This run uses the IHP SG13G2 PDK with a modified .lib file. The gates' delay, capacitance and power values were changed, so the results differ from those of the original IHP SG13G2. The other PDK files (.lef, .gds, wire RC) are unchanged.

[src/rtl/seq_datapath.sv]
// Self-sequencing datapath: one command per valid/ready handshake, internal FSM
// steps register read, ALU execute and write-back without external strobes.
module seq_datapath #(
  parameter int unsigned WIDTH = 16,
  parameter int unsigned NREG  = 8,
  parameter int unsigned PCW   = 8,
  localparam int unsigned RAW  = $clog2(NREG)
) (
  input  logic             i_clk,
  input  logic             i_reset_n,
  input  logic             i_cmd_valid,
  output logic             o_cmd_ready,
  input  logic [RAW-1:0]   i_cmd_rd,
  input  logic [RAW-1:0]   i_cmd_rn,
  input  logic [RAW-1:0]   i_cmd_rm,
  input  logic [1:0]       i_cmd_shift,
  input  logic [1:0]       i_cmd_aluop,
  input  logic             i_cmd_asel,
  input  logic             i_cmd_bsel,
  input  logic [1:0]       i_cmd_wsrc,
  input  logic             i_cmd_wen,
  input  logic             i_cmd_sen,
  input  logic [WIDTH-1:0] i_cmd_imm,
  input  logic [WIDTH-1:0] i_cmd_mdata,
  input  logic [PCW-1:0]   i_cmd_pc,
  output logic             o_done,
  output logic [WIDTH-1:0] o_datapath_out,
  output logic [2:0]       o_status_out,
  input  logic [RAW-1:0]   i_dbg_addr,
  output logic [WIDTH-1:0] o_dbg_data
);

  typedef enum logic [2:0] {StIdle, StRdA, StRdB, StExec, StWb} state_e;

  state_e           r_state, w_state_nxt;
  logic [WIDTH-1:0] r_rf [NREG];
  logic [WIDTH-1:0] r_a, r_b, r_c;
  logic [2:0]       r_status;

  logic [RAW-1:0]   r_rd, r_rn, r_rm;
  logic [1:0]       r_shift, r_aluop, r_wsrc;
  logic             r_asel, r_bsel, r_wen, r_sen;
  logic [WIDTH-1:0] r_imm, r_mdata;
  logic [PCW-1:0]   r_pc;

  logic             w_accept;
  logic [WIDTH-1:0] w_shifted, w_aop, w_bop, w_res, w_wb_val;
  logic             w_ovf;

  assign o_cmd_ready    = (r_state == StIdle);
  assign o_done         = (r_state == StWb);
  assign w_accept       = i_cmd_valid && o_cmd_ready;
  assign o_datapath_out = r_c;
  assign o_status_out   = r_status;
  assign o_dbg_data     = r_rf[i_dbg_addr];

  always_comb begin
    w_state_nxt = r_state;
    case (r_state)
      StIdle: if (i_cmd_valid) w_state_nxt = (i_cmd_wsrc == 2'b00) ? StRdA : StWb;
      StRdA:  w_state_nxt = StRdB;
      StRdB:  w_state_nxt = StExec;
      StExec: w_state_nxt = StWb;
      StWb:   w_state_nxt = StIdle;
      default: w_state_nxt = StIdle;
    endcase
  end

  always_comb begin
    w_shifted = r_b;
    case (r_shift)
      2'b01:   w_shifted = {r_b[WIDTH-2:0], 1'b0};
      2'b10:   w_shifted = {1'b0, r_b[WIDTH-1:1]};
      2'b11:   w_shifted = {r_b[WIDTH-1], r_b[WIDTH-1:1]};
      default: w_shifted = r_b;
    endcase
  end

  assign w_aop = r_asel ? '0 : r_a;
  assign w_bop = r_bsel ? r_imm : w_shifted;

  always_comb begin
    w_res = '0;
    w_ovf = 1'b0;
    case (r_aluop)
      2'b00: begin
        w_res = w_aop + w_bop;
        w_ovf = (w_aop[WIDTH-1] == w_bop[WIDTH-1]) && (w_res[WIDTH-1] != w_aop[WIDTH-1]);
      end
      2'b01: begin
        w_res = w_aop - w_bop;
        w_ovf = (w_aop[WIDTH-1] != w_bop[WIDTH-1]) && (w_res[WIDTH-1] != w_aop[WIDTH-1]);
      end
      2'b10:   w_res = w_aop & w_bop;
      default: w_res = ~w_bop;
    endcase
  end

  always_comb begin
    w_wb_val = r_c;
    case (r_wsrc)
      2'b01:   w_wb_val = r_mdata;
      2'b10:   w_wb_val = r_imm;
      2'b11:   w_wb_val = WIDTH'(r_pc);
      default: w_wb_val = r_c;
    endcase
  end

  always_ff @(posedge i_clk) begin
    if (!i_reset_n) begin
      r_state  <= StIdle;
      r_a      <= '0;
      r_b      <= '0;
      r_c      <= '0;
      r_status <= '0;
      for (int i = 0; i < int'(NREG); i++) r_rf[i] <= '0;
    end else begin
      r_state <= w_state_nxt;
      if (r_state == StRdA) r_a <= r_rf[r_rn];
      if (r_state == StRdB) r_b <= r_rf[r_rm];
      if (r_state == StExec) begin
        r_c <= w_res;
        if (r_sen) r_status <= {(w_res == '0), w_ovf, w_res[WIDTH-1]};
      end
      if ((r_state == StWb) && r_wen) r_rf[r_rd] <= w_wb_val;
    end
  end

  // Command fields are only consumed after acceptance, so they need no reset.
  always_ff @(posedge i_clk) begin
    if (w_accept) begin
      r_rd    <= i_cmd_rd;
      r_rn    <= i_cmd_rn;
      r_rm    <= i_cmd_rm;
      r_shift <= i_cmd_shift;
      r_aluop <= i_cmd_aluop;
      r_asel  <= i_cmd_asel;
      r_bsel  <= i_cmd_bsel;
      r_wsrc  <= i_cmd_wsrc;
      r_wen   <= i_cmd_wen;
      r_sen   <= i_cmd_sen;
      r_imm   <= i_cmd_imm;
      r_mdata <= i_cmd_mdata;
      r_pc    <= i_cmd_pc;
    end
  end

endmodule

[config.mk]
export PLATFORM = ihp-sg13g2
export DESIGN_NAME = seq_datapath
export DESIGN_NICKNAME = d
export VERILOG_FILES = /design/src/rtl/seq_datapath.sv
export SDC_FILE = /design/constraint.sdc
export NUM_CORES = 1
export LEC_CHECK = 0
export ABC_AREA = 1
export CAP_MARGIN = 10
export CORE_MARGIN = 24
export CORE_UTILIZATION = 25
export DETAILED_ROUTE_END_ITERATION = 16
export DONT_BUFFER_PORTS = 1
export GPL_TIMING_DRIVEN = 0
export LIB_FILES = /design/modified/sg13g2_stdcell_typ_1p20V_25C.lib
export SLEW_MARGIN = 0
export SYNTH_ARGS = -nofsm -noshare
export SYNTH_HDL_FRONTEND = slang
export SYNTH_SLANG_ARGS = --single-unit
[constraint.sdc]
create_clock -name i_clk -period 4.1 [get_ports i_clk]
set_input_delay 0.615 -clock i_clk [delete_from_list [all_inputs] [get_ports i_clk]]
set_output_delay 0.615 -clock i_clk [all_outputs]
set_load 0.02 [all_outputs]
[ihp-sg13g2_excerpts/config.mk]
# From ihp-sg13g2/config.mk (excerpt)
# The design's config.mk overrides what is set with ?=.
export DONT_USE_CELLS += \
sg13g2_lgcp_1 \
sg13g2_sighold \
sg13g2_slgcp_1 \
sg13g2_dfrbp_2
export IO_PLACER_V ?= Metal2
export IO_PLACER_H ?= Metal3
export CORE_MARGIN ?= 17.5
export PLACE_DENSITY ?= 0.65
export MIN_ROUTING_LAYER    ?= Metal2
export MAX_ROUTING_LAYER    ?= Metal5
[ihp-sg13g2_excerpts/tech.lef]
# From ihp-sg13g2/lef/sg13g2_tech.lef (excerpt)
LAYER Metal1
  TYPE ROUTING ;
  DIRECTION HORIZONTAL ;
  PITCH 0.42 ;
  WIDTH 0.16 ;
END Metal1
LAYER Metal2
  TYPE ROUTING ;
  DIRECTION VERTICAL ;
  PITCH 0.48 ;
  WIDTH 0.20 ;
END Metal2
LAYER Metal3
  TYPE ROUTING ;
  DIRECTION HORIZONTAL ;
  PITCH 0.42 ;
  WIDTH 0.20 ;
END Metal3
LAYER Metal4
  TYPE ROUTING ;
  DIRECTION VERTICAL ;
  PITCH 0.48 ;
  WIDTH 0.20 ;
END Metal4
LAYER Metal5
  TYPE ROUTING ;
  DIRECTION HORIZONTAL ;
  PITCH 0.42 ;
  WIDTH 0.20 ;
END Metal5
# From ihp-sg13g2/lef/sg13g2_stdcell.lef (excerpt)
SITE CoreSite
  CLASS CORE ;
  SIZE 0.48 BY 3.78 ;
END CoreSite
[ihp-sg13g2_excerpts/setRC.tcl]
# From ihp-sg13g2/setRC.tcl (excerpt)
# kohm/um and pF/um, for estimates until the routed wires are extracted.
set_layer_rc -layer Metal2 -resistance 2.53519E-03 -capacitance 1.69121E-04
set_layer_rc -layer Metal3 -resistance 1.54329E-03 -capacitance 1.82832E-04
set_layer_rc -layer Metal4 -resistance 6.31424E-04 -capacitance 1.66454E-04
set_layer_rc -layer Metal5 -resistance 6.84051E-04 -capacitance 8.57431E-05
set_wire_rc -signal -resistance 2.07259E-03 -capacitance 1.73072E-04
set_wire_rc -clock -resistance 2.48603E-03 -capacitance 1.44812E-04
[ihp-sg13g2_excerpts/modified/cells.lib]
/* modified .lib: these are not the original PDK's values */
/* An excerpt, not the whole library; the values are the modified ones that the flow read. It holds,
   for a selection of cell families, the type with the most instances after synthesis (run 1). Some
   cells of the worst setup path after layout (run 1) are included. Some of that path's arcs have
   their delay table, with only the index points near the path's slews and loads. The other tables
   are samples, cut to their first index points. Everything else is left out. */
/* /design/modified/sg13g2_stdcell_typ_1p20V_25C.lib (modified) */
library (sg13g2_stdcell_typ_1p20V_25C) {
  delay_model : table_lookup;
  capacitive_load_unit (1,pf);
  leakage_power_unit : "1pW";
  time_unit : "1ns";
  voltage_unit : "1V";
  nom_voltage : 1.2;
  power_lut_template (POWER_7x7ds1) {
    variable_1 : input_transition_time;
    variable_2 : total_output_net_capacitance;
  }
  lu_table_template (TIMING_DELAY_7x7ds1) {
    variable_1 : input_net_transition;
    variable_2 : total_output_net_capacitance;
  }
  power_lut_template (passive_POWER_7x1ds1) {
    variable_1 : input_transition_time;
  }
  cell (sg13g2_a21oi_1) {
    area : 9.072;
    cell_leakage_power : 154.544;
    pin (Y) {
      direction : "output";
      function : "!((A1*A2)+B1)";
    }
    pin (A1) {
      direction : "input";
      capacitance : 0.0022303;
    }
    pin (A2) {
      direction : "input";
      capacitance : 0.00225662;
    }
    pin (B1) {
      direction : "input";
      capacitance : 0.00212993;
    }
  }
  cell (sg13g2_a21oi_2) {
    area : 14.5152;
    pin (Y) {
      direction : "output";
      function : "!((A1*A2)+B1)";
      timing () {
        related_pin : "A1";
        timing_sense : negative_unate;
        timing_type : combinational;
        cell_rise (TIMING_DELAY_7x7ds1) {
          index_1 ("0.0186, 0.0966");
          index_2 ("0.001, 0.0468");
          values ( \
            "0.0422623, 0.176735", \
            "0.0666249, 0.208784" \
          );
        }
      }
    }
    pin (A1) {
      direction : "input";
      capacitance : 0.00430165;
    }
    pin (A2) {
      direction : "input";
      capacitance : 0.00449941;
    }
    pin (B1) {
      direction : "input";
      capacitance : 0.00417368;
    }
  }
  cell (sg13g2_buf_1) {
    area : 7.2576;
    cell_leakage_power : 262.554;
    pin (X) {
      direction : "output";
      function : "A";
      timing () {
        related_pin : "A";
        timing_sense : positive_unate;
        timing_type : combinational;
        cell_rise (TIMING_DELAY_7x7ds1) {
          index_1 ("0.0186, 0.0966");
          index_2 ("0.039, 0.0648");
          values ( \
            "0.168424, 0.244668", \
            "0.204448, 0.280571" \
          );
        }
      }
    }
    pin (A) {
      direction : "input";
      capacitance : 0.00226339;
    }
  }
  cell (sg13g2_dfrbpq_1) {
    area : 48.9888;
    cell_leakage_power : 1260.97;
    pin (Q) {
      direction : "output";
      function : "IQ";
      timing () {
        related_pin : "CLK";
        timing_sense : non_unate;
        timing_type : rising_edge;
        cell_rise (TIMING_DELAY_7x7ds1) {
          index_1 ("0.0186, 0.0966, 0.174");
          index_2 ("0.001, 0.0234");
          values ( \
            "0.186011, 0.263652", \
            "0.230721, 0.309045", \
            "0.261267, 0.339448" \
          );
        }
      }
    }
    pin (CLK) {
      direction : "input";
      capacitance : 0.00304665;
      internal_power () {
        rise_power (passive_POWER_7x1ds1) {
          index_1 ("0.0186, 0.0966");
          values ( \
            "0.0079537, 0.00767556" \
          );
        }
      }
    }
    pin (D) {
      direction : "input";
      capacitance : 0.00156158;
    }
    pin (RESET_B) {
      direction : "input";
      capacitance : 0.00559533;
    }
    ff (IQ,IQN) {
      clear : "RESET_B'";
      clocked_on : "CLK";
      next_state : "D";
    }
  }
  cell (sg13g2_inv_1) {
    area : 5.4432;
    cell_leakage_power : 98.285;
    pin (Y) {
      direction : "output";
      function : "!(A)";
      timing () {
        related_pin : "A";
        timing_sense : negative_unate;
        timing_type : combinational;
        cell_rise (TIMING_DELAY_7x7ds1) {
          index_1 ("0.0186, 0.0966");
          index_2 ("0.001, 0.0234");
          values ( \
            "0.0158348, 0.0653706", \
            "0.0306717, 0.0980818" \
          );
        }
      }
    }
    pin (A) {
      direction : "input";
      capacitance : 0.00255203;
    }
  }
  cell (sg13g2_mux2_1) {
    area : 18.144;
    cell_leakage_power : 352.265;
    pin (X) {
      direction : "output";
      function : "(!S*A0)+(S*A1)";
      timing () {
        related_pin : "A0";
        timing_sense : positive_unate;
        timing_type : combinational;
        cell_rise (TIMING_DELAY_7x7ds1) {
          index_1 ("0.0186, 0.0966");
          index_2 ("0.001, 0.0234");
          values ( \
            "0.074652, 0.141382", \
            "0.108209, 0.175254" \
          );
        }
      }
    }
    pin (A0) {
      direction : "input";
      capacitance : 0.00230786;
    }
    pin (A1) {
      direction : "input";
      capacitance : 0.00239423;
    }
    pin (S) {
      direction : "input";
      capacitance : 0.00419176;
    }
  }
  cell (sg13g2_nand2_1) {
    area : 7.2576;
    cell_leakage_power : 149.492;
    pin (Y) {
      direction : "output";
      function : "!(A*B)";
      internal_power () {
        related_pin : "B";
        rise_power (POWER_7x7ds1) {
          index_1 ("0.0186, 0.0966");
          index_2 ("0.001, 0.0234");
          values ( \
            "0.00145779, 0.00156805", \
            "0.00134379, 0.00146632" \
          );
        }
      }
    }
    pin (A) {
      direction : "input";
      capacitance : 0.00213559;
    }
    pin (B) {
      direction : "input";
      capacitance : 0.00220381;
    }
  }
  cell (sg13g2_nand2_2) {
    area : 10.8864;
    pin (Y) {
      direction : "output";
      function : "!(A*B)";
      timing () {
        related_pin : "A";
        timing_sense : negative_unate;
        timing_type : combinational;
        cell_fall (TIMING_DELAY_7x7ds1) {
          index_1 ("0.0186, 0.0966, 0.174, 0.3294, 0.6408");
          index_2 ("0.001, 0.0468, 0.078");
          values ( \
            "0.0255383, 0.118208, 0.179386", \
            "0.0447711, 0.156294, 0.218216", \
            "0.0556226, 0.189376, 0.255096", \
            "0.0702287, 0.241424, 0.318251", \
            "0.0913937, 0.318993, 0.416518" \
          );
        }
      }
    }
    pin (A) {
      direction : "input";
      capacitance : 0.0041378;
    }
    pin (B) {
      direction : "input";
      capacitance : 0.00422772;
    }
  }
  cell (sg13g2_nor2_1) {
    area : 7.2576;
    cell_leakage_power : 202.333;
    pin (Y) {
      direction : "output";
      function : "!(A+B)";
      timing () {
        related_pin : "A";
        timing_sense : negative_unate;
        timing_type : combinational;
        cell_rise (TIMING_DELAY_7x7ds1) {
          index_1 ("0.0966, 0.174, 0.3294");
          index_2 ("0.001, 0.0234, 0.039");
          values ( \
            "0.0852938, 0.265252, 0.382357", \
            "0.102008, 0.300555, 0.419154", \
            "0.122466, 0.362653, 0.489594" \
          );
        }
      }
    }
    pin (A) {
      direction : "input";
      capacitance : 0.00240214;
    }
    pin (B) {
      direction : "input";
      capacitance : 0.00230606;
    }
  }
  cell (sg13g2_o21ai_1) {
    area : 9.072;
    cell_leakage_power : 182.362;
    pin (Y) {
      direction : "output";
      function : "!((A1+A2)*B1)";
      timing () {
        related_pin : "A2";
        timing_sense : negative_unate;
        timing_type : combinational;
        cell_rise (TIMING_DELAY_7x7ds1) {
          index_1 ("0.0186, 0.0966");
          index_2 ("0.001, 0.0234, 0.039");
          values ( \
            "0.0520506, 0.192564, 0.288125", \
            "0.0782287, 0.224273, 0.320147" \
          );
        }
      }
      internal_power () {
        related_pin : "B1";
        rise_power (POWER_7x7ds1) {
          index_1 ("0.0186, 0.0966, 0.174");
          index_2 ("0.001, 0.0234, 0.039");
          values ( \
            "0.00208863, 0.002722, 0.0027126", \
            "0.00189948, 0.00243091, 0.00247898", \
            "0.00208235, 0.00225251, 0.00242068" \
          );
        }
      }
    }
    pin (A1) {
      direction : "input";
      capacitance : 0.00266352;
    }
    pin (A2) {
      direction : "input";
      capacitance : 0.00263907;
    }
    pin (B1) {
      direction : "input";
      capacitance : 0.00253561;
    }
  }
  cell (sg13g2_or2_2) {
    area : 10.8864;
    cell_leakage_power : 257.222;
    pin (X) {
      direction : "output";
      function : "(A+B)";
      timing () {
        related_pin : "A";
        timing_sense : positive_unate;
        timing_type : combinational;
        cell_fall (TIMING_DELAY_7x7ds1) {
          index_1 ("0.0186, 0.0966");
          index_2 ("0.001, 0.0468");
          values ( \
            "0.0988666, 0.163195", \
            "0.124004, 0.188761" \
          );
        }
      }
    }
    pin (A) {
      direction : "input";
      capacitance : 0.00267714;
    }
    pin (B) {
      direction : "input";
      capacitance : 0.00248916;
    }
  }
  cell (sg13g2_tiehi) {
    area : 7.2576;
    cell_leakage_power : 87.6798;
    pin (L_HI) {
      direction : "output";
      function : "1";
    }
  }
  cell (sg13g2_xnor2_1) {
    area : 14.5152;
    cell_leakage_power : 278.517;
    pin (Y) {
      direction : "output";
      function : "!(A^B)";
      timing () {
        related_pin : "B";
        timing_sense : non_unate;
        timing_type : combinational;
        cell_fall (TIMING_DELAY_7x7ds1) {
          index_1 ("0.0186, 0.0966");
          index_2 ("0.001, 0.0234");
          values ( \
            "0.0358786, 0.11786", \
            "0.0580763, 0.149268" \
          );
        }
      }
    }
    pin (A) {
      direction : "input";
      capacitance : 0.0047223;
    }
    pin (B) {
      direction : "input";
      capacitance : 0.00427418;
    }
  }
}
Results with the modified .lib:
Cells and area after synthesis (run 1), for the excerpt's cell types:

Cells by type
* o21ai_1: count 384, area of all instances 3483.6 µm²
* nand2_1: count 359, area of all instances 2605.5 µm²
* a21oi_1: count 260, area of all instances 2358.7 µm²
* inv_1: count 254, area of all instances 1382.6 µm²
* dfrbpq_1: count 241, area of all instances 11806.3 µm²
* buf_1: count 161, area of all instances 1168.5 µm²
* mux2_1: count 58, area of all instances 1052.4 µm²
* nand2_2: count 43, area of all instances 468.1 µm²
* nor2_1: count 12, area of all instances 87.1 µm²
* xnor2_1: count 3, area of all instances 43.5 µm²
* a21oi_2: count 2, area of all instances 29.0 µm²
* or2_2: count 1, area of all instances 10.9 µm²
* tiehi: count 1, area of all instances 7.3 µm²
* types not in the excerpt (17): count 325, area of all instances 3336.1 µm²
* total: count 2104, area of all instances 27839.5 µm²

Slew, load and delay along the final worst setup path (run 1):

Loads are pin plus wire capacitance. Wire resistance can move a delay away from a plain table lookup.

* kind: reg-to-reg
* clock arrival at the launching flip-flop: 0.2836 ns

Arcs
* dfrbpq_1: pins CLK -> Q, edges rise -> rise, input wire delay 0.0000 ns, input slew 0.0288 ns, load 0.0193 pF, arc delay 0.2552 ns, arrival at the output 0.5388 ns
* buf_16: pins A -> X, edges rise -> rise, input wire delay 0.0002 ns, input slew 0.1021 ns, load 0.0197 pF, arc delay 0.1050 ns, arrival at the output 0.6440 ns
* buf_1: pins A -> X, edges rise -> rise, input wire delay 0.0002 ns, input slew 0.0242 ns, load 0.0408 pF, arc delay 0.1758 ns, arrival at the output 0.8200 ns
* nor2_2: pins B -> Y, edges rise -> fall, input wire delay 0.0010 ns, input slew 0.1816 ns, load 0.0092 pF, arc delay 0.0952 ns, arrival at the output 0.9162 ns
* buf_8: pins A -> X, edges fall -> fall, input wire delay 0.0001 ns, input slew 0.0643 ns, load 0.0252 pF, arc delay 0.0990 ns, arrival at the output 1.0152 ns
* nand2_2: pins A -> Y, edges fall -> rise, input wire delay 0.0002 ns, input slew 0.0276 ns, load 0.0028 pF, arc delay 0.0232 ns, arrival at the output 1.0387 ns
* nand3_1: pins A -> Y, edges rise -> fall, input wire delay 0.0000 ns, input slew 0.0278 ns, load 0.0139 pF, arc delay 0.1162 ns, arrival at the output 1.1549 ns
* nand2_2: pins A -> Y, edges fall -> rise, input wire delay 0.0003 ns, input slew 0.1248 ns, load 0.0116 pF, arc delay 0.0600 ns, arrival at the output 1.2152 ns
* xnor2_1: pins B -> Y, edges rise -> fall, input wire delay 0.0001 ns, input slew 0.0468 ns, load 0.0160 pF, arc delay 0.1011 ns, arrival at the output 1.3164 ns
* or2_2: pins A -> X, edges fall -> fall, input wire delay 0.0000 ns, input slew 0.0937 ns, load 0.0120 pF, arc delay 0.1386 ns, arrival at the output 1.4550 ns
* nand2_2: pins A -> Y, edges fall -> rise, input wire delay 0.0001 ns, input slew 0.0371 ns, load 0.0055 pF, arc delay 0.0294 ns, arrival at the output 1.4845 ns
* nand2_2: pins A -> Y, edges rise -> fall, input wire delay 0.0000 ns, input slew 0.0286 ns, load 0.0132 pF, arc delay 0.0532 ns, arrival at the output 1.5378 ns
* (+7 left out)
* nand2_2: pins A -> Y, edges rise -> fall, input wire delay 0.0000 ns, input slew 0.0257 ns, load 0.0172 pF, arc delay 0.0607 ns, arrival at the output 1.9956 ns
* o21ai_1: pins A2 -> Y, edges fall -> rise, input wire delay 0.0003 ns, input slew 0.0661 ns, load 0.0169 pF, arc delay 0.1702 ns, arrival at the output 2.1661 ns
* nand2_2: pins A -> Y, edges rise -> fall, input wire delay 0.0003 ns, input slew 0.1753 ns, load 0.0102 pF, arc delay 0.0827 ns, arrival at the output 2.2490 ns
* nand3_1: pins B -> Y, edges fall -> rise, input wire delay 0.0001 ns, input slew 0.0603 ns, load 0.0051 pF, arc delay 0.0528 ns, arrival at the output 2.3020 ns
* nand3b_1: pins C -> Y, edges rise -> fall, input wire delay 0.0001 ns, input slew 0.0573 ns, load 0.0114 pF, arc delay 0.1260 ns, arrival at the output 2.4280 ns
* nor2_1: pins A -> Y, edges fall -> rise, input wire delay 0.0001 ns, input slew 0.1083 ns, load 0.0062 pF, arc delay 0.1305 ns, arrival at the output 2.5585 ns
* nand2_1: pins A -> Y, edges rise -> fall, input wire delay 0.0001 ns, input slew 0.0978 ns, load 0.0078 pF, arc delay 0.0806 ns, arrival at the output 2.6392 ns
* nor2_2: pins A -> Y, edges fall -> rise, input wire delay 0.0001 ns, input slew 0.0614 ns, load 0.0037 pF, arc delay 0.0788 ns, arrival at the output 2.7181 ns
* nand3_1: pins A -> Y, edges rise -> fall, input wire delay 0.0000 ns, input slew 0.0479 ns, load 0.0094 pF, arc delay 0.0978 ns, arrival at the output 2.8160 ns
* nor2_2: pins A -> Y, edges fall -> rise, input wire delay 0.0001 ns, input slew 0.0930 ns, load 0.0061 pF, arc delay 0.1019 ns, arrival at the output 2.9180 ns
* nand3_1: pins A -> Y, edges rise -> fall, input wire delay 0.0001 ns, input slew 0.0633 ns, load 0.0089 pF, arc delay 0.0999 ns, arrival at the output 3.0180 ns
* a21oi_2: pins A1 -> Y, edges fall -> rise, input wire delay 0.0001 ns, input slew 0.0907 ns, load 0.0046 pF, arc delay 0.0758 ns, arrival at the output 3.0940 ns

* data arrival time: 3.0940 ns
* required time: 4.2331 ns
* slack: 1.1391 ns

Results with the modified .lib:
==> flow_metrics.env, run 1 <==
export IMPL_detail_route_vias_per_cell=6.32
export IMPL_yosysUniqueCellTypes=30
export IMPL_grtUsagemetal4=0.00313
export IMPL_grtUsageTotal=0.0737
export IMPL_unrepaired_setup_endpoints_after_global_routing="no"
export IMPL_synthesis_area_sq_um=27800
export IMPL_cts_tree="done"
export IMPL_most_frequently_used_cell_type_in_the_post_synthesis_netlist="sg13g2_o21ai_1"
export IMPL_global_route_overflow_total=0
export IMPL_die_area_sq_um=146000
export IMPL_cp_data_required_time_ns=4.23
export IMPL_final_antenna_net_count=0
export IMPL_gr_usage_metal3=0.127
export IMPL_die_h_um=382
export IMPL_vias_in_the_first_global_route=15341
export IMPL_share_of_the_yosys_chip_area_belonging_to_registers=0.424
export IMPL_end_kind="flip-flop"
export IMPL_hold_buffers=0
export IMPL_crit_type="reg2reg"
export IMPL_numClockSinks=241
export IMPL_globalRoutemetal2Util=0.166
export IMPL_totalWireLength_um=84700
export IMPL_transition_at_the_pin_with_the_smallest_max_transition_slack_ns=0.479
export IMPL_grt_most_used_layer="Metal2"
export IMPL_cts_max_level=3
export IMPL_yosys_warnings=1
export IMPL_detailroute_via_count=15857
export IMPL_syn_mean_instance_area_sq_um=13.2
export IMPL_hold_class="reg2reg"
export IMPL_yosys_top_cells_area="sg13g2_dfrbpq_1 (42%), sg13g2_o21ai_1 (13%), sg13g2_nand2_1 (9.4%), sg13g2_a21oi_1 (8.5%), sg13g2_nand3_1 (6.2%)"
export IMPL_placement_cell_area_sq_um=30500
export IMPL_power_density_nw_per_um2=179
export IMPL_timing_setup_tns_ns=0
export IMPL_postCtsSetupRepairBufs=0
export IMPL_postSynthRegisterBits=241
export IMPL_fin_crit_ns=2.96
export IMPL_cts_repair_resized=0
export IMPL_hold_slack_ns=0.343
export IMPL_arrival_ns=3.09
export IMPL_post_dp_hpwl_um=70100
export IMPL_syn_instance_count=2104
export IMPL_final_setup_skew_ns=0.00928
export IMPL_die_x_um=382
export IMPL_peak_freq_mhz=338
export IMPL_drive_gt1_frac=0.0546
export IMPL_grt_first_pass_wirelength_um=120000
export IMPL_worst_path_largest_cell_delay_ns=0.26
export IMPL_final_design_area_no_fill_sq_um=32400
export IMPL_vdd_drop_max_mv=4.75
export IMPL_maxSlewHeadroom=0.809
export IMPL_top_flip_flop_cell_by_instance_count_after_synthesis="sg13g2_dfrbpq_1"
export IMPL_cts_root_buffer="sg13g2_buf_16"
export IMPL_total_power_after_layout_mw=5.79
export IMPL_fin_nets=2575
export IMPL_synth_top_cell_area_share=0.424
export IMPL_average_wire_length_per_cell_after_detail_routing_um=33.7
export IMPL_detailedRoute_firstPassIterationCount=5
export IMPL_portBuffers=0
export IMPL_clk_pin_slew_ns=0.03
export IMPL_worstSkewPairLatency_ns=0.29
export IMPL_outcome="complete, no violations"
export IMPL_grt_start_max_net_pins=11
export IMPL_clockBufferDepth=3
export IMPL_drt_metal2_wl_um=37900
export IMPL_fin_ws_ns=1.14
export IMPL_synth_cells_most_frequent="sg13g2_o21ai_1 (384), sg13g2_nand2_1 (359), sg13g2_a21oi_1 (260)"
export IMPL_num_tap_cells=0
export IMPL_antenna_found_initial=1
export IMPL_dr_first_iter_drc_count=1313
export IMPL_startpoint_class_of_the_critical_path="flip-flop"
export IMPL_finalHoldViolCount=0
export IMPL_metal3RoutedLength_um=39400
export IMPL_synth_top_area_cell="sg13g2_dfrbpq_1"
export IMPL_drc_errors=0
export IMPL_leakagePower_nw=7690
export IMPL_worst_path_most_repeated_cell="sg13g2_nand2_2"
export IMPL_max_cap_violations=0
export IMPL_core_rowCount=87
export IMPL_placement_setup_worst_slack_ns=1.19
export IMPL_top_level_ports=102
export IMPL_slew_violations=0
export IMPL_timing_critical_path_slowest_stage_cell="sg13g2_dfrbpq_1"
export IMPL_insertedDiodeCount=0
export IMPL_dr_wl_metal4_um=5930
export IMPL_syn2layout_area_growth_pct=16.3
export IMPL_worst_path_max_fanout=8
export IMPL_gp_congestion=0.549
export IMPL_initial_utilization=0.254
export IMPL_fill_cells=7494
export IMPL_pins_over_their_fanout_limit=0
export IMPL_layout_worst_path_cycle_share=0.722
export IMPL_core_area_sq_um=110000
export IMPL_setup_viol=0
export IMPL_inserted_clock_buffers=40
## registers in the layout (all words and copies together), names as in the netlist, 3 cells and up
signal,cells
r_state,3
r_rf,128
o_status_out,3
r_rn,3
r_rm,3
r_pc,8
r_imm,16
r_mdata,16
r_rd,3
o_datapath_out,16
r_b,16
r_a,16
## through the flow
| step | utilization | instances |
|---|---|---|
| 2_1_floorplan | - | 2344 |
| 3_3_place_gp | 0.270 | 2344 |
| 3_5_place_dp | 0.278 | 2467 |
| 4_1_cts | 0.295 | 2510 |
| 5_1_grt | 0.295 | 2511 |
| 6_report | 0.295 | 2511 |
## cell families (layout without fill, tap and decap cells)
kind of cell / Yosys count / count (layout) / share of synthesized area
xor+xnor: 3 / 3 / 0.00156
mux: 59 / 59 / 0.0385
other cells: 1 / 241 / 0.000261
simple gates: 675 / 675 / 0.202
flops: 241 / 241 / 0.424
compound gates: 671 / 671 / 0.221
buf+inv: 454 / 621 / 0.112
## cells in the final DEF, fill, tap and decap left out
cell type,synthesis,routed
sg13g2_inv_4,4,4
sg13g2_buf_4,9,10
sg13g2_o21ai_1,384,384
sg13g2_buf_2,9,9
sg13g2_buf_1,161,285
sg13g2_inv_8,0,1
sg13g2_buf_8,7,7
sg13g2_a21oi_2,2,2
sg13g2_nor2_2,3,3
sg13g2_mux2_1,58,58
sg13g2_mux2_2,1,1
sg13g2_dfrbpq_1,241,241
sg13g2_nand3b_1,10,10
sg13g2_xnor2_1,3,3
sg13g2_nand2_2,43,43
sg13g2_nor2_1,12,12
sg13g2_nand2_1,359,359
sg13g2_nand2b_2,5,5
sg13g2_nor3_1,10,10
sg13g2_tiehi,1,241
sg13g2_inv_2,8,8
sg13g2_nor2b_1,1,1
sg13g2_a21oi_1,260,260
sg13g2_inv_1,254,254
sg13g2_nand4_1,17,17
sg13g2_a22oi_1,16,16
sg13g2_buf_16,2,43
sg13g2_nand2b_1,23,23
sg13g2_a21o_1,9,9
sg13g2_or2_2,1,1
sg13g2_nand3_1,191,191
## cell type report
| class | count | area [sq um] | share of cell area |
|---|---|---|---|
| Timing Repair Buffer | 124 | 900 | 0.0278 |
| Clock inverter | 1 | 18.1 | 0.000560 |
| Multi-Input combinational cell | 1408 | 12900 | 0.399 |
| Tie cell | 241 | 1750 | 0.0540 |
| Sequential cell | 241 | 11800 | 0.365 |
| Clock buffer | 42 | 1870 | 0.0579 |
| Buffer | 188 | 1640 | 0.0506 |
| Inverter | 266 | 1480 | 0.0458 |
## power by group
part	total, mW	internal, mW	switching, mW
sequential	2.50	2.43	0.0720
combinational	1.47	0.447	1.02
clock	1.82	1.03	0.784
## final timing paths
| kind | slack [ns] | to | cells past startpoint | start |
|---|---|---|---|---|
| worst max-delay path | 1.14 | o_status_out[2]$_SDFFE_PN0P_ | 30 | r_shift[1]$_DFFE_PP_ |
| worst min-delay path | 0.34 | r_rf[1][10]$_SDFFCE_PN0P_ | 2 | r_rf[1][10]$_SDFFCE_PN0P_ |
| worst max register to register | 1.14 | o_status_out[2]$_SDFFE_PN0P_ | 30 | r_shift[1]$_DFFE_PP_ |
| worst min register to register | 0.34 | r_rf[1][10]$_SDFFCE_PN0P_ | 2 | r_rf[1][10]$_SDFFCE_PN0P_ |
## layer usage
layer / vias up / part of all wire
Metal1: 7740 / -
Metal3: 868 / 0.47
Metal2: 7146 / 0.45
Metal5: - / 0.017
Metal4: 103 / 0.070
## worst max-delay path, delay by kind of cell, from the launching register on
family	cells	cell delay, ns
flops	1	0.26
compound gates	2	0.25
simple gates	22	1.65
buf+inv	5	0.58
xor+xnor	1	0.10
(Power assumes the default switching activity.)
==> run 2, diff against run 1 <==
ABC_AREA = 0   (was 1)
clock period = 2.85 ns   (was 4.1 ns; I/O delays follow)
Results with the modified .lib:
==> run 2 against run 1 <==
Against the previous run: sequential power rose by 44%; worst setup slack got worse by 1.1 ns; synthesized area rose by 8.7%; largest power group unchanged; highest routed layer unchanged.
==> flow_metrics.env, run 2 <==
export IMPL_antenna_found_initial=1
export IMPL_total_power_after_layout_mw=9.28
export IMPL_maxSlewHeadroom=0.698
export IMPL_cts_tree="done"
export IMPL_final_design_area_no_fill_sq_um=35700
export IMPL_unrepaired_setup_endpoints_after_global_routing="yes"
export IMPL_worst_path_largest_cell_delay_ns=0.23
export IMPL_vias_in_the_first_global_route=14824
export IMPL_core_area_sq_um=120000
export IMPL_detailroute_via_count=15870
export IMPL_leakagePower_nw=8400
export IMPL_postSynthRegisterBits=241
export IMPL_crit_type="reg2reg"
export IMPL_worstPathCellList="buf_8, buf_16, buf_16, buf_8, o21ai_1, o21ai_1, buf_2, buf_8, buf_16, a221oi_1, a221oi_1, buf_1, nand2b_1, a221oi_1, buf_2, buf_2, nor4_2, nor4_2, mux2_2, a21o_1, nor4_2, a21o_1"
export IMPL_yosys_warnings=1
export IMPL_cp_data_required_time_ns=3.00
export IMPL_yosys_top_cells_area="sg13g2_dfrbpq_1 (39%), sg13g2_mux4_1 (13%), sg13g2_mux2_1 (6.8%), sg13g2_o21ai_1 (6.4%), sg13g2_nand3_1 (5.7%)"
export IMPL_multiInputGateArea_sq_um=16300
export IMPL_detail_route_vias_per_cell=6.96
export IMPL_totalWireLength_um=90700
export IMPL_grtUsageTotal=0.0729
export IMPL_most_frequently_used_cell_type_in_the_post_synthesis_netlist="sg13g2_dfrbpq_1"
export IMPL_drive_gt1_frac=0.0815
export IMPL_top_level_ports=102
export IMPL_post_dp_hpwl_um=73700
export IMPL_transition_at_the_pin_with_the_smallest_max_transition_slack_ns=0.756
export IMPL_startpoint_class_of_the_critical_path="flip-flop"
export IMPL_clockBufferDepth=3
export IMPL_synth_top_cell_area_share=0.390
export IMPL_hold_slack_ns=0.272
export IMPL_numClockSinks=241
export IMPL_detailedRoute_firstPassIterationCount=5
export IMPL_gp_congestion=0.506
export IMPL_fin_nets=2345
export IMPL_hold_buffers=0
export IMPL_cts_max_level=3
export IMPL_finalHoldViolCount=0
export IMPL_peak_freq_mhz=351
export IMPL_layout_worst_path_cycle_share=0.999
export IMPL_mostFrequentLayoutCells="sg13g2_buf_1 (356), sg13g2_tiehi (241), sg13g2_dfrbpq_1 (234)"
export IMPL_syn_mean_instance_area_sq_um=16.6
export IMPL_end_kind="flip-flop"
export IMPL_die_x_um=396
export IMPL_slew_violations=0
export IMPL_global_route_overflow_total=0
export IMPL_final_antenna_net_count=0
export IMPL_arrival_ns=3.00
export IMPL_synth_cells_most_frequent="sg13g2_dfrbpq_1 (241), sg13g2_o21ai_1 (212), sg13g2_buf_1 (200)"
export IMPL_die_h_um=396
export IMPL_hold_class="in2reg"
export IMPL_final_setup_skew_ns=0.0155
export IMPL_placement_cell_area_sq_um=33000
export IMPL_core_rowCount=91
export IMPL_synth_top_area_cell="sg13g2_dfrbpq_1"
export IMPL_cp_bufs_invs=10
export IMPL_grt_first_pass_wirelength_um=126000
export IMPL_vdd_drop_max_mv=3.96
export IMPL_syn2layout_area_growth_pct=18.1
export IMPL_max_cap_violations=0
export IMPL_crit_family="buffers and inverters"
export IMPL_layout_area_seq_sq_um=11800
export IMPL_outcome="complete, no violations"
export IMPL_yosysUniqueCellTypes=36
export IMPL_fin_crit_ns=2.85
export IMPL_mostFrequentLayoutCell="sg13g2_buf_1"
export IMPL_largest_register="r_rf"
export IMPL_top_flip_flop_cell_by_instance_count_after_synthesis="sg13g2_dfrbpq_1"
export IMPL_worst_path_max_fanout=8
export IMPL_synthesis_area_sq_um=30300
export IMPL_initial_utilization=0.253
export IMPL_largest_reg_flops=128
export IMPL_num_tap_cells=0
export IMPL_portBuffers=0
export IMPL_worstSkewPairLatency_ns=0.29
export IMPL_pins_over_their_fanout_limit=0
export IMPL_inserted_clock_buffers=40
export IMPL_timing_critical_path_slowest_stage_cell="sg13g2_nor4_2"
export IMPL_share_of_the_yosys_chip_area_belonging_to_registers=0.390
export IMPL_power_density_nw_per_um2=260
export IMPL_drc_errors=0
export IMPL_die_area_sq_um=157000
export IMPL_average_wire_length_per_cell_after_detail_routing_um=39.8
export IMPL_setup_viol=0
export IMPL_cts_root_buffer="sg13g2_buf_16"
export IMPL_fill_cells=7973
export IMPL_dr_first_iter_drc_count=1482
export IMPL_clk_pin_slew_ns=0.03
export IMPL_syn_instance_count=1824
export IMPL_grt_start_max_net_pins=9
export IMPL_insertedDiodeCount=0
==> run 2: cell families (layout without fill, tap and decap cells) <==
| kind of cell | after synthesis | in the layout | share of synthesized area |
|---|---|---|---|
| AOI/OAI and AO/OA | 393 | 393 | 0.128 |
| xor gates and xnor gates | 14 | 14 | 0.00672 |
| buffers and inverters | 285 | 502 | 0.0785 |
| DFF | 241 | 241 | 0.390 |
| muxes | 218 | 218 | 0.200 |
| other | 1 | 241 | 0.000240 |
| and+or+nand+nor | 672 | 672 | 0.197 |
==> run 2: metrics by stage <==
step	std cells	utilization	TNS (ns)	worst slack (ns)
5_1_grt	2281	0.299	-0.164	-0.0760
3_3_place_gp	2064	0.268	-0.211	-0.174
2_1_floorplan	2064	-	0	0.386
6_report	2281	0.299	0	0.00305
4_1_cts	2247	0.294	0	0.00110
3_5_place_dp	2196	0.276	-2.55	-0.502
==> run 2: layer usage <==
| layer | vias to the layer above | global-route usage | routed length [um] |
|---|---|---|---|
| Metal5 | - | 0.000305 | 336 |
| Metal4 | 24 | 0.00696 | 7780 |
| Metal3 | 873 | 0.112 | 38200 |
| Metal2 | 7445 | 0.180 | 44400 |
| Metal1 | 7528 | - | - |
==> run 2: worst register-to-register path, stage by stage, from the launching register on <==
cell             delay, ns
sg13g2_dfrbpq_1       0.22
sg13g2_buf_8          0.09
sg13g2_buf_16         0.07
sg13g2_buf_16         0.07
sg13g2_buf_8          0.07
sg13g2_o21ai_1        0.07
sg13g2_o21ai_1        0.13
sg13g2_buf_2          0.13
sg13g2_buf_8          0.09
sg13g2_buf_16         0.07
sg13g2_a221oi_1       0.06
sg13g2_a221oi_1       0.18
sg13g2_buf_1          0.13
sg13g2_nand2b_1       0.05
sg13g2_a221oi_1       0.13
sg13g2_buf_2          0.16
sg13g2_buf_2          0.10
sg13g2_nor4_2         0.05
sg13g2_nor4_2         0.23
sg13g2_mux2_2         0.23
sg13g2_a21o_1         0.12
sg13g2_nor4_2         0.12
sg13g2_a21o_1         0.14
==> run 2: final cells by class <==
| cell class | count | area share |
|---|---|---|
| sequential | 241 | 0.331 |
| timing repair buffer | 194 | 0.0485 |
| tie | 241 | 0.0490 |
| buffer | 238 | 0.0585 |
| clock inverter | 1 | 0.000508 |
| clock buffer | 42 | 0.0525 |
| multi-input combinational | 1297 | 0.456 |
| inverter | 27 | 0.00416 |
==> run 2: power breakdown <==
group | internal, mW | switching [mW] | total, mW
registers | 3.49 | 0.121 | 3.61
clock network | 1.48 | 1.16 | 2.65
logic | 1.47 | 1.55 | 3.02
==> run 2: repair_timing <==
item,4_1_cts,5_1_grt
setup buffers,16,47
pin swaps,18,45
endpoints found under the setup margin,7,14
resized for setup,50,67
==> run 2: worst paths after layout <==
kind	cells past startpoint	start	slack (ns)	to
max reg2reg	22	r_shift[1]$_DFFE_PP_	0.003	o_status_out[2]$_SDFFE_PN0P_
min	1	i_cmd_rn[0]	0.27	r_rn[0]$_DFFE_PP_
max	22	r_shift[1]$_DFFE_PP_	0.003	o_status_out[2]$_SDFFE_PN0P_
min reg2reg	2	r_rf[0][7]$_SDFFCE_PN0P_	0.34	r_rf[0][7]$_SDFFCE_PN0P_
==> run 3, diff against run 2 <==
CORE_UTILIZATION = 35   (was 25)
SKIP_CTS_REPAIR_TIMING = 1   (was unset)
Results with the modified .lib:
==> run 3 against run 2 <==
Against the previous run: critical endpoint unchanged; the run now ends with negative setup slack unresolved; design area down 1.0%; critical path depth down 3; cell count down 1.2%; worst setup slack worse by 0.073 ns; largest cell class unchanged; sequential cell count unchanged; register-to-register slack worse by 0.07 ns; combinational power about the same; power down 0.82%.
==> flow_metrics.env, run 3 (synthesis results as in run 2) <==
export IMPL_outcome="finished, violations left"
export IMPL_failed_checks="negative setup slack"
export IMPL_hold_slack_ns=0.271
export IMPL_pins_over_their_fanout_limit=0
export IMPL_final_antenna_net_count=0
export IMPL_antenna_found_initial=0
export IMPL_setup_viol=1
export IMPL_detailedRoute_firstPassIterationCount=5
export IMPL_initial_utilization=0.354
export IMPL_mostFrequentLayoutCells="sg13g2_buf_1 (330), sg13g2_tiehi (241), sg13g2_dfrbpq_1 (237)"
export IMPL_fin_nets=2317
export IMPL_totalWireLength_um=93200
export IMPL_die_area_sq_um=117000
export IMPL_fin_crit_ns=2.92
export IMPL_drc_errors=0
export IMPL_detail_route_vias_per_cell=7.12
export IMPL_cp_data_required_time_ns=3.00
export IMPL_top_level_ports=102
export IMPL_max_cap_violations=0
export IMPL_die_x_um=342
export IMPL_fin_ws_ns=-0.0697
export IMPL_inserted_clock_buffers=40
export IMPL_num_tap_cells=0
export IMPL_global_route_overflow_total=0
export IMPL_worst_path_max_fanout=8
export IMPL_vias_in_the_first_global_route=15454
export IMPL_grt_first_pass_wirelength_um=131000
export IMPL_cts_tree="done"
export IMPL_layout_cells_non_filler=2253
export IMPL_final_setup_skew_ns=0.00938
export IMPL_power_density_nw_per_um2=260
export IMPL_layout_worst_path_cycle_share=1.02
export IMPL_numPlacedInstances=2196
export IMPL_transition_at_the_pin_with_the_smallest_max_transition_slack_ns=0.684
export IMPL_detailroute_via_count=16039
export IMPL_timing_setup_tns_ns=-0.0697
export IMPL_post_dp_hpwl_um=76300
export IMPL_unrepaired_setup_endpoints_after_global_routing="yes"
export IMPL_die_h_um=342
export IMPL_cts_root_buffer="sg13g2_buf_16"
export IMPL_startpoint_class_of_the_critical_path="flip-flop"
export IMPL_grtUsageTotal=0.101
export IMPL_largest_register="r_rf"
export IMPL_crit_type="reg2reg"
export IMPL_clk_pin_slew_ns=0.03
export IMPL_end_kind="flip-flop"
export IMPL_syn2layout_area_growth_pct=16.8
export IMPL_peak_freq_mhz=342
export IMPL_finalHoldViolCount=0
export IMPL_grt_start_max_net_pins=9
export IMPL_clockBufferDepth=3
export IMPL_average_wire_length_per_cell_after_detail_routing_um=41.4
export IMPL_core_rowCount=77
export IMPL_hold_class="in2reg"
export IMPL_slew_violations=0
export IMPL_vdd_drop_max_mv=3.17
export IMPL_largest_reg_flops=128
export IMPL_portBuffers=0
export IMPL_insertedDiodeCount=0
export IMPL_mostFrequentLayoutCell="sg13g2_buf_1"
export IMPL_cts_max_level=3
export IMPL_drive_gt1_frac=0.0728
export IMPL_dr_first_iter_drc_count=1600
export IMPL_maxSlewHeadroom=0.727
export IMPL_leakagePower_nw=5250
export IMPL_gp_congestion=0.523
export IMPL_worstSkewPairLatency_ns=0.28
export IMPL_arrival_ns=3.07
export IMPL_numClockSinks=241
export IMPL_core_area_sq_um=85500
[run 3: cell types whose count changed in the layout (fill, tap and decap cells not counted), sizes merged]
cell / change
buf: -28
[run 3: power by group]
group	internal (mW)	switching (mW)
clock network	1.48	1.14
registers	3.49	0.107
logic	1.42	1.56
[run 3: path summary, 6_finish.rpt]
kind,startpoint,end,slack [ns],cells past startpoint
hold / removal,i_cmd_valid,r_state[2]$_SDFFE_PN0P_,0.27,2
setup reg to reg,r_asel$_DFFE_PP_,o_status_out[2]$_SDFFE_PN0P_,-0.07,19
hold reg to reg,r_rf[3][10]$_SDFFCE_PN0P_,r_rf[3][10]$_SDFFCE_PN0P_,0.34,2
setup / recovery,r_asel$_DFFE_PP_,o_status_out[2]$_SDFFE_PN0P_,-0.07,19
[run 3: area by class of cell]
| class | count | area [sq um] |
|---|---|---|
| clock buffers | 42 | 1870 |
| tie cells | 241 | 1750 |
| repair buffers | 157 | 1380 |
| inverters | 27 | 147 |
| flip-flops and latches | 241 | 11800 |
| fillers | 5203 | 50100 |
| multi-input cells | 1297 | 16200 |
| plain buffers | 247 | 2150 |
| clock inverters | 1 | 18.1 |
[run 3: through the flow]
stage	power [mW]	utilization	cell area [sq um]	setup WS, ns
2_1_floorplan	5.57	-	32000	0.386
3_3_place_gp	6.26	0.374	32000	-0.114
3_5_place_dp	6.42	0.385	33000	-0.683
4_1_cts	9.01	0.408	34900	-0.705
5_1_grt	9.51	0.414	35400	-0.233
6_report	9.21	0.414	35400	-0.0697
[run 3: metal layers]
metal   wire length (um)  part of all wire  GRT usage
Metal3             41900              0.45      0.165
Metal2             42300              0.45      0.234
Metal5               248            0.0027          0
Metal4              8680             0.093     0.0134
[run 3: worst max-delay path, cell delays in order (launching register included)]
cell	delay (ns)
sg13g2_dfrbpq_2	0.22
sg13g2_buf_8	0.09
sg13g2_buf_8	0.09
sg13g2_nor2b_1	0.14
sg13g2_buf_2	0.14
sg13g2_buf_1	0.19
sg13g2_and3_1	0.14
sg13g2_nand2_1	0.12
sg13g2_and3_1	0.11
sg13g2_buf_8	0.08
sg13g2_a221oi_1	0.15
sg13g2_buf_1	0.13
sg13g2_nor2_1	0.08
sg13g2_and3_1	0.08
sg13g2_o21ai_1	0.08
sg13g2_nand4_1	0.29
sg13g2_nor4_2	0.20
sg13g2_nand2_1	0.10
sg13g2_nor4_2	0.20
sg13g2_a21o_1	0.15
